<file path="src/rtl/div_issue_queue.sv">
// div_issue_queue
//   Buffered issue/retire stage wrapped around a combinational 8-bit unsigned
//   divider array. Requests {num1, num2, tag} queue in a DEPTH-entry FIFO and
//   then move into S1, the operand register that drives the divider. From
//   there they move into S2, the result register that faces writeback.
//
//   Ports
//     clk, rst_n              clock, asynchronous active-low reset
//     in_valid/in_ready       request handshake (in_ready from registered count)
//     in_num1/in_num2/in_tag  dividend, divisor, opaque tag
//     out_valid/out_ready     result handshake; out_* hold while stalled
//     out_result/out_rest     quotient / remainder
//     out_tag, out_dz         request tag, divide-by-zero flag
//     count                   FIFO occupancy (S1/S2 not included)
//
//   Build option
//     DIVQ_ZERO_CHECK_EN  when defined, a zero divisor gives out_dz=1 and a
//                         zero quotient and remainder. When undefined,
//                         out_dz is tied to 0 and the raw divider outputs
//                         (0xFF, num1) pass through unchanged.

// One restoring-division row. It shifts in the next dividend bit and
// subtracts the divisor when the trial value is large enough.
module div_row (
    input  logic [7:0] rem_in,
    input  logic       nbit,
    input  logic [7:0] dvsr,
    output logic       qbit,
    output logic [7:0] rem_out
);
    logic [8:0] trial;
    logic [8:0] diff;

    // Both rem_in and the result stay below dvsr, or below 256 when
    // dvsr == 0, so the 9-bit trial value never overflows.
    assign trial   = {rem_in, nbit};
    assign diff    = trial - {1'b0, dvsr};
    assign qbit    = (trial >= {1'b0, dvsr});
    assign rem_out = qbit ? diff[7:0] : trial[7:0];
endmodule

// Combinational 8-bit unsigned divider built from 8 chained rows. A zero
// divisor makes every row subtract 0, which gives quotient 0xFF and
// remainder num1.
module divisor8b (
    input  logic [7:0] num1,
    input  logic [7:0] num2,
    output logic [7:0] result,
    output logic [7:0] rest
);
    logic [8:0][7:0] rem_chain;

    assign rem_chain[0] = 8'h00;

    genvar i;
    generate
        for (i = 0; i < 8; i++) begin : g_row
            div_row u_row (
                .rem_in  (rem_chain[i]),
                .nbit    (num1[7-i]),
                .dvsr    (num2),
                .qbit    (result[7-i]),
                .rem_out (rem_chain[i+1])
            );
        end
    endgenerate

    assign rest = rem_chain[8];
endmodule

module div_issue_queue #(
    parameter int DEPTH = 4,
    parameter int TAG_W = 3
) (
    input  logic                     clk,
    input  logic                     rst_n,
    input  logic                     in_valid,
    output logic                     in_ready,
    input  logic [7:0]               in_num1,
    input  logic [7:0]               in_num2,
    input  logic [TAG_W-1:0]         in_tag,
    output logic                     out_valid,
    input  logic                     out_ready,
    output logic [7:0]               out_result,
    output logic [7:0]               out_rest,
    output logic [TAG_W-1:0]         out_tag,
    output logic                     out_dz,
    output logic [$clog2(DEPTH):0]   count
);
    localparam int PW = $clog2(DEPTH);
    localparam int CW = PW + 1;

    typedef struct packed {
        logic [7:0]       num1;
        logic [7:0]       num2;
        logic [TAG_W-1:0] tag;
    } req_t;

    req_t            mem [DEPTH];
    logic [PW-1:0]   wr_ptr;
    logic [PW-1:0]   rd_ptr;

    req_t            s1;
    logic            s1_v;

    logic            push;
    logic            pop;
    logic            s2_load;
    logic            fifo_ne;
    logic [7:0]      div_q;
    logic [7:0]      div_r;

    // in_ready depends only on the registered count. A full FIFO refuses a
    // push even in a cycle where it also pops.
    assign in_ready = (count != CW'(DEPTH));
    assign fifo_ne  = (count != '0);
    assign push     = in_valid && in_ready;
    assign s2_load  = s1_v && (!out_valid || out_ready);
    assign pop      = fifo_ne && (!s1_v || s2_load);

    // FIFO storage. It has no reset because count and the pointers define
    // which entries are live.
    always_ff @(posedge clk) begin
        if (push)
            mem[wr_ptr] <= '{num1: in_num1, num2: in_num2, tag: in_tag};
    end

    always_ff @(posedge clk or negedge rst_n) begin
        if (!rst_n) begin
            wr_ptr <= '0;
            rd_ptr <= '0;
            count  <= '0;
        end else begin
            if (push) wr_ptr <= wr_ptr + PW'(1);
            if (pop)  rd_ptr <= rd_ptr + PW'(1);
            case ({push, pop})
                2'b10:   count <= count + CW'(1);
                2'b01:   count <= count - CW'(1);
                default: count <= count;
            endcase
        end
    end

    // S1 reads only from the FIFO, so a request pushed at one edge reaches
    // S1 at the next edge at the earliest (no fall-through).
    always_ff @(posedge clk or negedge rst_n) begin
        if (!rst_n) begin
            s1_v <= 1'b0;
            s1   <= '0;
        end else if (pop) begin
            s1_v <= 1'b1;
            s1   <= mem[rd_ptr];
        end else if (s2_load) begin
            s1_v <= 1'b0;
        end
    end

    divisor8b u_div (
        .num1   (s1.num1),
        .num2   (s1.num2),
        .result (div_q),
        .rest   (div_r)
    );

    // S2: result register. It loads from S1 whenever it is empty or being
    // drained, and holds its contents while writeback stalls.
`ifdef DIVQ_ZERO_CHECK_EN
    logic zero_div;
    assign zero_div = (s1.num2 == 8'h00);

    always_ff @(posedge clk or negedge rst_n) begin
        if (!rst_n) begin
            out_valid  <= 1'b0;
            out_result <= '0;
            out_rest   <= '0;
            out_tag    <= '0;
            out_dz     <= 1'b0;
        end else if (s2_load) begin
            out_valid  <= 1'b1;
            out_result <= zero_div ? 8'h00 : div_q;
            out_rest   <= zero_div ? 8'h00 : div_r;
            out_tag    <= s1.tag;
            out_dz     <= zero_div;
        end else if (out_valid && out_ready) begin
            out_valid  <= 1'b0;
        end
    end
`else
    assign out_dz = 1'b0;

    always_ff @(posedge clk or negedge rst_n) begin
        if (!rst_n) begin
            out_valid  <= 1'b0;
            out_result <= '0;
            out_rest   <= '0;
            out_tag    <= '0;
        end else if (s2_load) begin
            out_valid  <= 1'b1;
            out_result <= div_q;
            out_rest   <= div_r;
            out_tag    <= s1.tag;
        end else if (out_valid && out_ready) begin
            out_valid  <= 1'b0;
        end
    end
`endif

endmodule

</file>
<file path="config.mk">
export PLATFORM = asap7
export DESIGN_NAME = div_issue_queue
export DESIGN_NICKNAME = d
export VERILOG_FILES = /design/src/rtl/div_issue_queue.sv
export SDC_FILE = /design/constraint.sdc
export NUM_CORES = 1
export LEC_CHECK = 0
export BUFFER_PORTS_ARGS = -buffer_cell BUFx2_ASAP7_75t_R
export CORE_ASPECT_RATIO = 0.5
export CORE_MARGIN = 3
export CORE_UTILIZATION = 50
export CORNER = TC
export CTS_CLUSTER_DIAMETER = 8
export DETAILED_ROUTE_END_ITERATION = 10
export PLACE_DENSITY = 0.75
export SYNTH_ARGS = -nofsm -noshare
export SYNTH_HDL_FRONTEND = slang
export SYNTH_HIERARCHICAL = 1
export SYNTH_MINIMUM_KEEP_SIZE = 0
export SYNTH_SLANG_ARGS = --single-unit
</file>
<file path="constraint.sdc">
# times in ps, capacitances in fF
create_clock -name clk -period 2590 [get_ports clk]
set_clock_uncertainty 20 [all_clocks]
set_input_delay 129.5 -clock clk [delete_from_list [all_inputs] [get_ports clk]]
set_output_delay 129.5 -clock clk [all_outputs]
set_load 2 [all_outputs]
</file>
<file path="asap7_excerpts/config.mk">
# Some lines of asap7/config.mk
# A value set with ?= is a default, which the design's own settings replace.
export DONT_USE_CELLS          = *x1p*_ASAP7* *xp*_ASAP7*
export DONT_USE_CELLS          += SDF* ICG*
export IO_PLACER_H             ?= M4
export IO_PLACER_V             ?= M5
export PLACE_DENSITY ?= 0.60
export MIN_ROUTING_LAYER       ?= M2
export MIN_CLK_ROUTING_LAYER   ?= M4
export MAX_ROUTING_LAYER       ?= M7
</file>
<file path="asap7_excerpts/tech.lef">
# Some lines of asap7/lef/asap7_tech_1x_201209.lef
LAYER M1
  TYPE ROUTING ;
  DIRECTION VERTICAL ;
  PITCH 0.036 ;
  WIDTH 0.018 ;
END M1
LAYER M2
  TYPE ROUTING ;
  DIRECTION HORIZONTAL ;
  WIDTH 0.018 ;
  PITCH 0.045 0.036 ;
END M2
LAYER M3
  TYPE ROUTING ;
  DIRECTION VERTICAL ;
  PITCH 0.036 ;
  WIDTH 0.018 ;
END M3
LAYER M4
  TYPE ROUTING ;
  DIRECTION HORIZONTAL ;
  PITCH 0.048 ;
  WIDTH 0.024 ;
END M4
LAYER M5
  TYPE ROUTING ;
  DIRECTION VERTICAL ;
  PITCH 0.048 ;
  WIDTH 0.024 ;
END M5
LAYER M6
  TYPE ROUTING ;
  DIRECTION HORIZONTAL ;
  PITCH 0.064 ;
  WIDTH 0.032 ;
END M6
LAYER M7
  TYPE ROUTING ;
  DIRECTION VERTICAL ;
  PITCH 0.064 ;
  WIDTH 0.032 ;
  TYPE ROUTING ;
  DIRECTION VERTICAL ;
END M7
# Some lines of asap7/lef/asap7sc7p5t_28_R_1x_220121a.lef
SITE asap7sc7p5t
  CLASS CORE ;
  SIZE 0.054 BY 0.270 ;
END asap7sc7p5t
</file>
<file path="asap7_excerpts/setRC.tcl">
# Some lines of asap7/setRC.tcl
# Resistance in kohm and capacitance in fF, per um of wire. Final timing uses extracted values instead.
set_layer_rc -layer M2 -resistance 4.62311E-02 -capacitance 1.84542E-01
set_layer_rc -layer M3 -resistance 3.63251E-02 -capacitance 1.53955E-01
set_layer_rc -layer M4 -resistance 2.03083E-02 -capacitance 1.89434E-01
set_layer_rc -layer M5 -resistance 1.93005E-02 -capacitance 1.71593E-01
set_layer_rc -layer M6 -resistance 1.18619E-02 -capacitance 1.76146E-01
set_layer_rc -layer M7 -resistance 1.25311E-02 -capacitance 1.47030E-01
set_wire_rc -signal -resistance 3.23151E-02 -capacitance 1.73323E-01
set_wire_rc -clock -resistance 5.13971E-02 -capacitance 1.44549E-01
</file>
<file path="asap7_excerpts/cells.lib">
/* An excerpt, not the whole library; the values are those that the flow read. Cells: for some kinds
   of gate, the type with the most instances after synthesis. Some cells of the worst setup path
   after synthesis are included. Delay tables are given for some arcs of that path. Where several
   tables fit an arc's edges, the slowest sets its delay; tables that set no delay on this path are
   left out. The other tables are samples, cut to their first index points. Units and nominal
   conditions, the same in each file, are given once. Other cells, attributes and tables are
   omitted. */
/* asap7/lib/NLDM/asap7sc7p5t_AO_RVT_TT_nldm_211120.lib.gz */
library (asap7sc7p5t_AO_RVT_TT_nldm_211120) {
  delay_model : table_lookup;
  capacitive_load_unit (1,ff);
  leakage_power_unit : "1pW";
  time_unit : "1ps";
  voltage_unit : "1V";
  input_threshold_pct_fall : 50;
  input_threshold_pct_rise : 50;
  nom_temperature : 25;
  nom_voltage : 0.7;
  output_threshold_pct_fall : 50;
  output_threshold_pct_rise : 50;
  slew_lower_threshold_pct_fall : 10;
  slew_lower_threshold_pct_rise : 10;
  slew_upper_threshold_pct_fall : 90;
  slew_upper_threshold_pct_rise : 90;
  operating_conditions (PVT_0P7V_25C) {
    process : 1;
    temperature : 25;
    voltage : 0.7;
  }
  cell (AO21x1_ASAP7_75t_R) {
    area : 0.08748;
    leakage_power () {
      value : 121.333;
    }
    pin (Y) {
      direction : output;
      function : "(A1 * A2) + (B)";
    }
    pin (A1) {
      direction : input;
      capacitance : 0.556025;
    }
    pin (A2) {
      direction : input;
      capacitance : 0.57002;
    }
    pin (B) {
      direction : input;
      capacitance : 0.570737;
    }
  }
}
/* asap7/lib/NLDM/asap7sc7p5t_INVBUF_RVT_TT_nldm_220122.lib.gz */
library (asap7sc7p5t_INVBUF_RVT_TT_nldm_211120) {
  lu_table_template (delay_template_7x7_x1) {
    variable_1 : input_net_transition;
    variable_2 : total_output_net_capacitance;
  }
  cell (INVx1_ASAP7_75t_R) {
    area : 0.04374;
    leakage_power () {
      value : 51.1588;
    }
    pin (Y) {
      direction : output;
      function : "!A";
      timing () {
        related_pin : "A";
        timing_sense : negative_unate;
        timing_type : combinational;
        cell_fall (delay_template_7x7_x1) {
          index_1 ("5, 10, 20, 40, 80, 160, 320");
          index_2 ("0.72, 1.44, 2.88, 5.76, 11.52, 23.04, 46.08");
          values ( \
            "6.00518, 8.39622, 13.0781, 22.4237, 41.1426, 78.379, 153.031", \
            "7.71302, 10.1596, 14.8368, 24.1492, 42.761, 80.0613, 154.617", \
            "10.1061, 13.3743, 18.4017, 27.697, 46.399, 83.5346, 158.105", \
            "13.269, 17.8226, 24.5832, 35.049, 53.655, 90.7296, 165.181", \
            "17.3575, 23.7179, 33.1966, 47.1425, 68.0362, 105.158, 179.514", \
            "22.5185, 31.2389, 44.3655, 63.7283, 92.1292, 134.491, 208.906", \
            "28.6074, 40.4989, 58.5851, 85.3283, 124.678, 182.428, 267.697" \
          );
        }
      }
    }
    pin (A) {
      direction : input;
      capacitance : 0.619928;
    }
  }
}
/* asap7/lib/NLDM/asap7sc7p5t_SIMPLE_RVT_TT_nldm_211120.lib.gz */
library (asap7sc7p5t_SIMPLE_RVT_TT_nldm_211120) {
  lu_table_template (delay_template_7x7_x1) {
    variable_1 : input_net_transition;
    variable_2 : total_output_net_capacitance;
  }
  power_lut_template (power_template_7x7_x1) {
    variable_1 : input_transition_time;
    variable_2 : total_output_net_capacitance;
  }
  cell (XNOR2x2_ASAP7_75t_R) {
    area : 0.16038;
    leakage_power () {
      value : 236.537;
    }
    pin (Y) {
      direction : output;
      function : "(A * B) + (!A * !B)";
      timing () {
        related_pin : "B";
        timing_sense : positive_unate;
        timing_type : combinational;
        when : "A";
        cell_fall (delay_template_7x7_x1) {
          index_1 ("5, 10, 20, 40, 80, 160, 320");
          index_2 ("1.44, 2.88, 5.76, 11.52, 23.04, 46.08, 92.16");
          values ( \
            "26.1563, 29.7694, 35.6911, 45.9538, 65.1017, 102.7, 177.614", \
            "27.3931, 31.0147, 36.94, 47.2058, 66.3788, 103.943, 178.87", \
            "29.8218, 33.4497, 39.3716, 49.6352, 68.7913, 106.388, 181.294", \
            "34.4441, 38.0622, 43.961, 54.2293, 73.3185, 110.863, 185.761", \
            "41.6294, 45.4494, 51.6043, 62.0786, 81.3688, 118.93, 193.802", \
            "51.9193, 56.0497, 62.5573, 73.341, 92.7673, 130.675, 205.376", \
            "66.5433, 71.142, 78.1901, 89.4721, 109.164, 146.866, 221.877" \
          );
        }
      }
      internal_power () {
        related_pin : "B";
        when : "!A";
        rise_power (power_template_7x7_x1) {
          index_1 ("5, 10");
          index_2 ("1.44, 2.88");
          values ( \
            "0.489691, 0.497529", \
            "0.485732, 0.493245" \
          );
        }
      }
    }
    pin (A) {
      direction : input;
      capacitance : 0.972655;
    }
    pin (B) {
      direction : input;
      capacitance : 0.940348;
    }
  }
}
</file>
Use of the excerpt's cells after synthesis
- instances and area (library cell ; count ; area of all instances (um^2)):
    INVx1 ; 239 ; 10.454
    AO21x1 ; 114 ; 9.973
    XNOR2x2 ; 94 ; 15.076
    other types (35) ; 860 ; 123.259
    total ; 1307 ; 158.762

Worst setup path after synthesis, arc by arc
Ideal clock, no wire load.
- path kind: register to register
- clock arrival at the launching flip-flop: 0.0 ps
- arc by arc (library cell ; timing arc ; edges ; input slew (ps) ; output load (fF) ; cell delay (ps)):
    DFFASRHQNx1 ; CLK -> QN ; rise -> fall ; 0.0 ; 0.62 ; 49.8
    INVx1 ; A -> Y ; fall -> rise ; 20.3 ; 25.41 ; 109.9
    INVx1 ; A -> Y ; rise -> fall ; 223.1 ; 3.21 ; 52.5
    OA211x2 ; A1 -> Y ; fall -> fall ; 63.7 ; 0.49 ; 42.4
    OA31x2 ; B1 -> Y ; fall -> fall ; 12.4 ; 3.36 ; 34.2
    OA21x2 ; A1 -> Y ; fall -> fall ; 19.8 ; 1.20 ; 27.0
    BUFx6f ; A -> Y ; fall -> fall ; 10.6 ; 6.28 ; 20.5
    OA21x2 ; A2 -> Y ; fall -> fall ; 11.8 ; 0.84 ; 24.2
    XNOR2x2 ; B -> Y ; fall -> fall ; 9.3 ; 4.21 ; 33.6
    XNOR2x1 ; B -> Y ; fall -> fall ; 21.2 ; 0.40 ; 22.0
    OA211x2 ; C -> Y ; fall -> fall ; 35.1 ; 0.49 ; 45.2
    OA31x2 ; B1 -> Y ; fall -> fall ; 12.4 ; 3.36 ; 34.2
    [... 36 more ...] ; - ; - ; - ; - ; -
    BUFx6f ; A -> Y ; fall -> fall ; 10.6 ; 6.28 ; 20.5
    OA21x2 ; A2 -> Y ; fall -> fall ; 11.8 ; 0.84 ; 24.2
    XNOR2x2 ; B -> Y ; fall -> fall ; 9.3 ; 4.21 ; 33.6
    XNOR2x1 ; B -> Y ; fall -> fall ; 21.3 ; 0.40 ; 22.0
    OA211x2 ; C -> Y ; fall -> fall ; 35.1 ; 0.49 ; 45.2
    OA31x2 ; B1 -> Y ; fall -> fall ; 12.4 ; 3.36 ; 34.2
    OA21x2 ; A1 -> Y ; fall -> fall ; 19.8 ; 1.20 ; 27.0
    BUFx6f ; A -> Y ; fall -> fall ; 10.6 ; 6.28 ; 20.5
    OR2x2 ; B -> Y ; fall -> fall ; 11.8 ; 1.20 ; 24.1
    BUFx6f ; A -> Y ; fall -> fall ; 10.4 ; 2.60 ; 17.6
    AO21x2 ; A1 -> Y ; fall -> fall ; 7.6 ; 0.55 ; 22.9
    AO21x1 ; A1 -> Y ; fall -> fall ; 8.4 ; 0.56 ; 20.0
- arrival: 1868.3 ps
- data required time: 2561.5 ps
- setup slack: 693.1 ps

==> flow_summary.json <==
{
  "outcome": "completed",
  "synth_seq_area_share_pct": 25.2,
  "cp-end-kind": "flip-flop",
  "reg2reg_from": "s1[4]$_DFFE_PN0P_",
  "worstHoldStart": "mem[2][0]$_DFFE_PP_",
  "timing.final.crit_share_pct": 72.0,
  "max_cap_violations": 0,
  "wl_m3_um": 1610,
  "top_level_ports": 48,
  "die_area_sq_um": 580,
  "grt_start_max_net_pins": 78,
  "clock-sinks": 123,
  "grt_first_pass_wirelength_um": 4910,
  "fmax_mhz": 536,
  "io_buffers": 46,
  "hold_end": "mem[2][0]$_DFFE_PP_",
  "rr_endpoint": "out_rest[4]$_DFFE_PN0P_",
  "holdPathStages": 2,
  "postCtsHoldBufs": 0,
  "layout.nets": 1424,
  "setup-tns-final_ps": 0,
  "drtIter0Drc": 191,
  "holdCritPathClass": "flip-flop to flip-flop",
  "num_vias": 11300,
  "synth-adder-area-share_pct": 3.67,
  "synth_comb_area_leader": "compound AO/OA/AOI/OAI gates",
  "root_buffer": "BUFx8",
  "wl_um": 3070,
  "clkLatencyLatePin_ps": 79,
  "synth_cell_types": 38,
  "arrival_ps": 1899,
  "first_global_vias": 10400,
  "cts_buffers": 17,
  "crit_path_frequent_cell": "OA21x2",
  "area_delta_synth_final_pct": 7.78,
  "ant_nets": 0,
  "synth-xor-area-share_pct": 11.4,
  "reg2reg_setup_slack_ps": 726,
  "wl_m2_um": 1170,
  "cts_tree": "built",
  "die_w_um": 31.2,
  "rsz0062_at_grt": "false",
  "rows": 45,
  "hpwlAfterDp_um": 2170,
  "initial_core_util_pct": 51.9,
  "antenna_cells": 0,
  "overflow": 0,
  "layout_commonest_cell": "INVx1",
  "finalCriticalPeriod_ps": 1864,
  "yosys_register_bits": 123,
  "postCtsSetupBuffers": 0,
  "track_usage_pct": 6.20,
  "slew_headroom_pct": 24.9,
  "fillers": 1487,
  "slowest_delay_ps": 105,
  "via_per_inst": 7.42,
  "syn_inst": 1307,
  "cts_max_path_buffers": 2,
  "avgSynthCellArea_sq_um": 0.121,
  "critPathKind": "flip-flop to flip-flop",
  "post_cts_resize_count": 0,
  "cpLargestDelayFamily": "compound AO/OA/AOI/OAI gates",
  "place.gp.congestion": 0.572,
  "crit_required_ps": 2624,
  "die_h_um": 18.6,
  "synth_area_sq_um": 159,
  "layout-drive-gt1-share_pct": 35.1,
  "dr.pass1.iters": 4,
  "slowest_stage": "INVx1",
  "wl_m4_um": 213,
  "slew_viol_final": 0,
  "tightest_slew_ps": 240,
  "setup_viol": 0,
  "drc_errors": 0,
  "ys.warnings.count": 41,
  "final_cell_mix": "INVx1 (239), AO21x1 (114), XNOR2x2 (94)",
  "hold_viol": 0,
  "clkTransAtPathRegs_ps": 12,
  "cp-start-kind": "flip-flop",
  "synthSimpleGateAreaFrac_pct": 20.4,
  "crit_buf_inv": 3,
  "synth_compound_area_share_pct": 28.1,
  "htreeDepth": 4,
  "worst_r2r_path_depth": 51,
  "worstPathMaxFanout": 17,
  "fp.coreArea_sq_um": 306,
  "wl_per_cell_um": 2.02
}
[through the flow]
step / hold WS [ps] / instances / setup slack, ps / util (%) / instance area (sq um)
2_1_floorplan: 43.3 / 1385 / 693 / - / 162
3_3_place_gp: 44.5 / 1487 / 761 / 53.1 / 162
3_5_place_dp: 45.0 / 1487 / 739 / 53.1 / 162
4_1_cts: 45.8 / 1519 / 735 / 56.0 / 171
5_1_grt: 47.3 / 1519 / 679 / 56.0 / 171
6_report: 45.9 / 1519 / 726 / 56.0 / 171
[state kept, by name (all words and copies together) (netlist names)]
name,flops
s1_v,1
wr_ptr,2
s1,19
count,3
out_rest,8
out_valid,1
out_result,8
rd_ptr,2
mem,76
out_tag,3
[how the worst max path moves through the flow]
| stage | start | to | cells after the start |
|---|---|---|---|
| CTS | s1[4]$_DFFE_PN0P_ | out_rest[4]$_DFFE_PN0P_ | 51 |
| floorplan | s1[5]$_DFFE_PN0P_ | out_rest[5]$_DFFE_PN0P_ | 59 |
| detailed placement | s1[4]$_DFFE_PN0P_ | out_rest[0]$_DFFE_PN0P_ | 50 |
| finish | s1[4]$_DFFE_PN0P_ | out_rest[4]$_DFFE_PN0P_ | 51 |
| global placement | s1[4]$_DFFE_PN0P_ | out_rest[0]$_DFFE_PN0P_ | 50 |
| global route | s1[4]$_DFFE_PN0P_ | out_rest[4]$_DFFE_PN0P_ | 51 |
[worst reg2reg max path, delay by kind of cell, from the launching register on]
kind / cells / stage delay (ps)
adder cells (fa/ha/maj): 3 / 107
XOR/XNOR: 15 / 455
flip-flops: 1 / 54
buffers and inverters: 3 / 163
AO/OA/AOI/OAI: 30 / 1044
[cell families after synthesis]
| family | after synthesis |
|---|---|
| buf+inv | 306 |
| compound gates | 388 |
| xor+xnor | 111 |
| fa+ha+maj | 40 |
| simple gates | 336 |
| flops | 123 |
| other cells | 3 |
[final cells by class]
type	instances	area (sq um)	share of cell area (%)
multi-input combinational	875	101	59.0
sequential	123	40.0	23.4
inverter	241	10.6	6.18
clock buffer	22	6.79	3.97
timing repair buffer	54	4.05	2.37
tie	81	3.54	2.07
tap	113	3.30	1.93
clock inverter	10	1.88	1.10
[metal layers]
metal / vias up / part of all wire [%] / global-route usage (%)
M4: 70 / 6.9 / 1.06
M2: 6243 / 38 / 13.7
M5: 0 / 2.3 / 1.24
M3: 543 / 53 / 13.7
M7: - / 0 / 0
M1: 4413 / - / -
M6: 0 / 0 / 0
[cells in the mapped netlist (all sizes together)]
| cell type | number | area, sq um |
|---|---|---|
| BUF | 65 | 7.09 |
| AO22 | 8 | 1.05 |
| AOI21 | 1 | 0.117 |
| AOI221 | 8 | 1.63 |
| OR4 | 16 | 1.63 |
| AND2 | 42 | 3.67 |
| XNOR2 | 111 | 18.1 |
| AO221 | 1 | 0.146 |
| DFFHQN | 76 | 22.2 |
| AO31 | 16 | 3.73 |
| AOI22 | 8 | 1.17 |
| OR3 | 50 | 4.37 |
| DFFASRHQN | 47 | 17.8 |
| OA21 | 89 | 9.08 |
| OAI21 | 24 | 2.80 |
| OA211 | 66 | 7.70 |
| AO32 | 1 | 0.117 |
| OA31 | 16 | 3.50 |
| TIEHI | 1 | 0.0437 |
| AO21 | 150 | 13.6 |
| NOR2 | 65 | 5.74 |
| AND3 | 47 | 4.11 |
| AND5 | 8 | 0.933 |
| NOR3 | 32 | 5.13 |
| MAJ | 32 | 4.20 |
| OR2 | 10 | 0.875 |
| TIELO | 2 | 0.0875 |
| FA | 8 | 1.63 |
| NAND2 | 66 | 5.95 |
| INV | 241 | 10.6 |
Power is left out: the tool's default activity adds up to more than one toggle a clock period on the data nets, which glitch-free logic cannot reach.
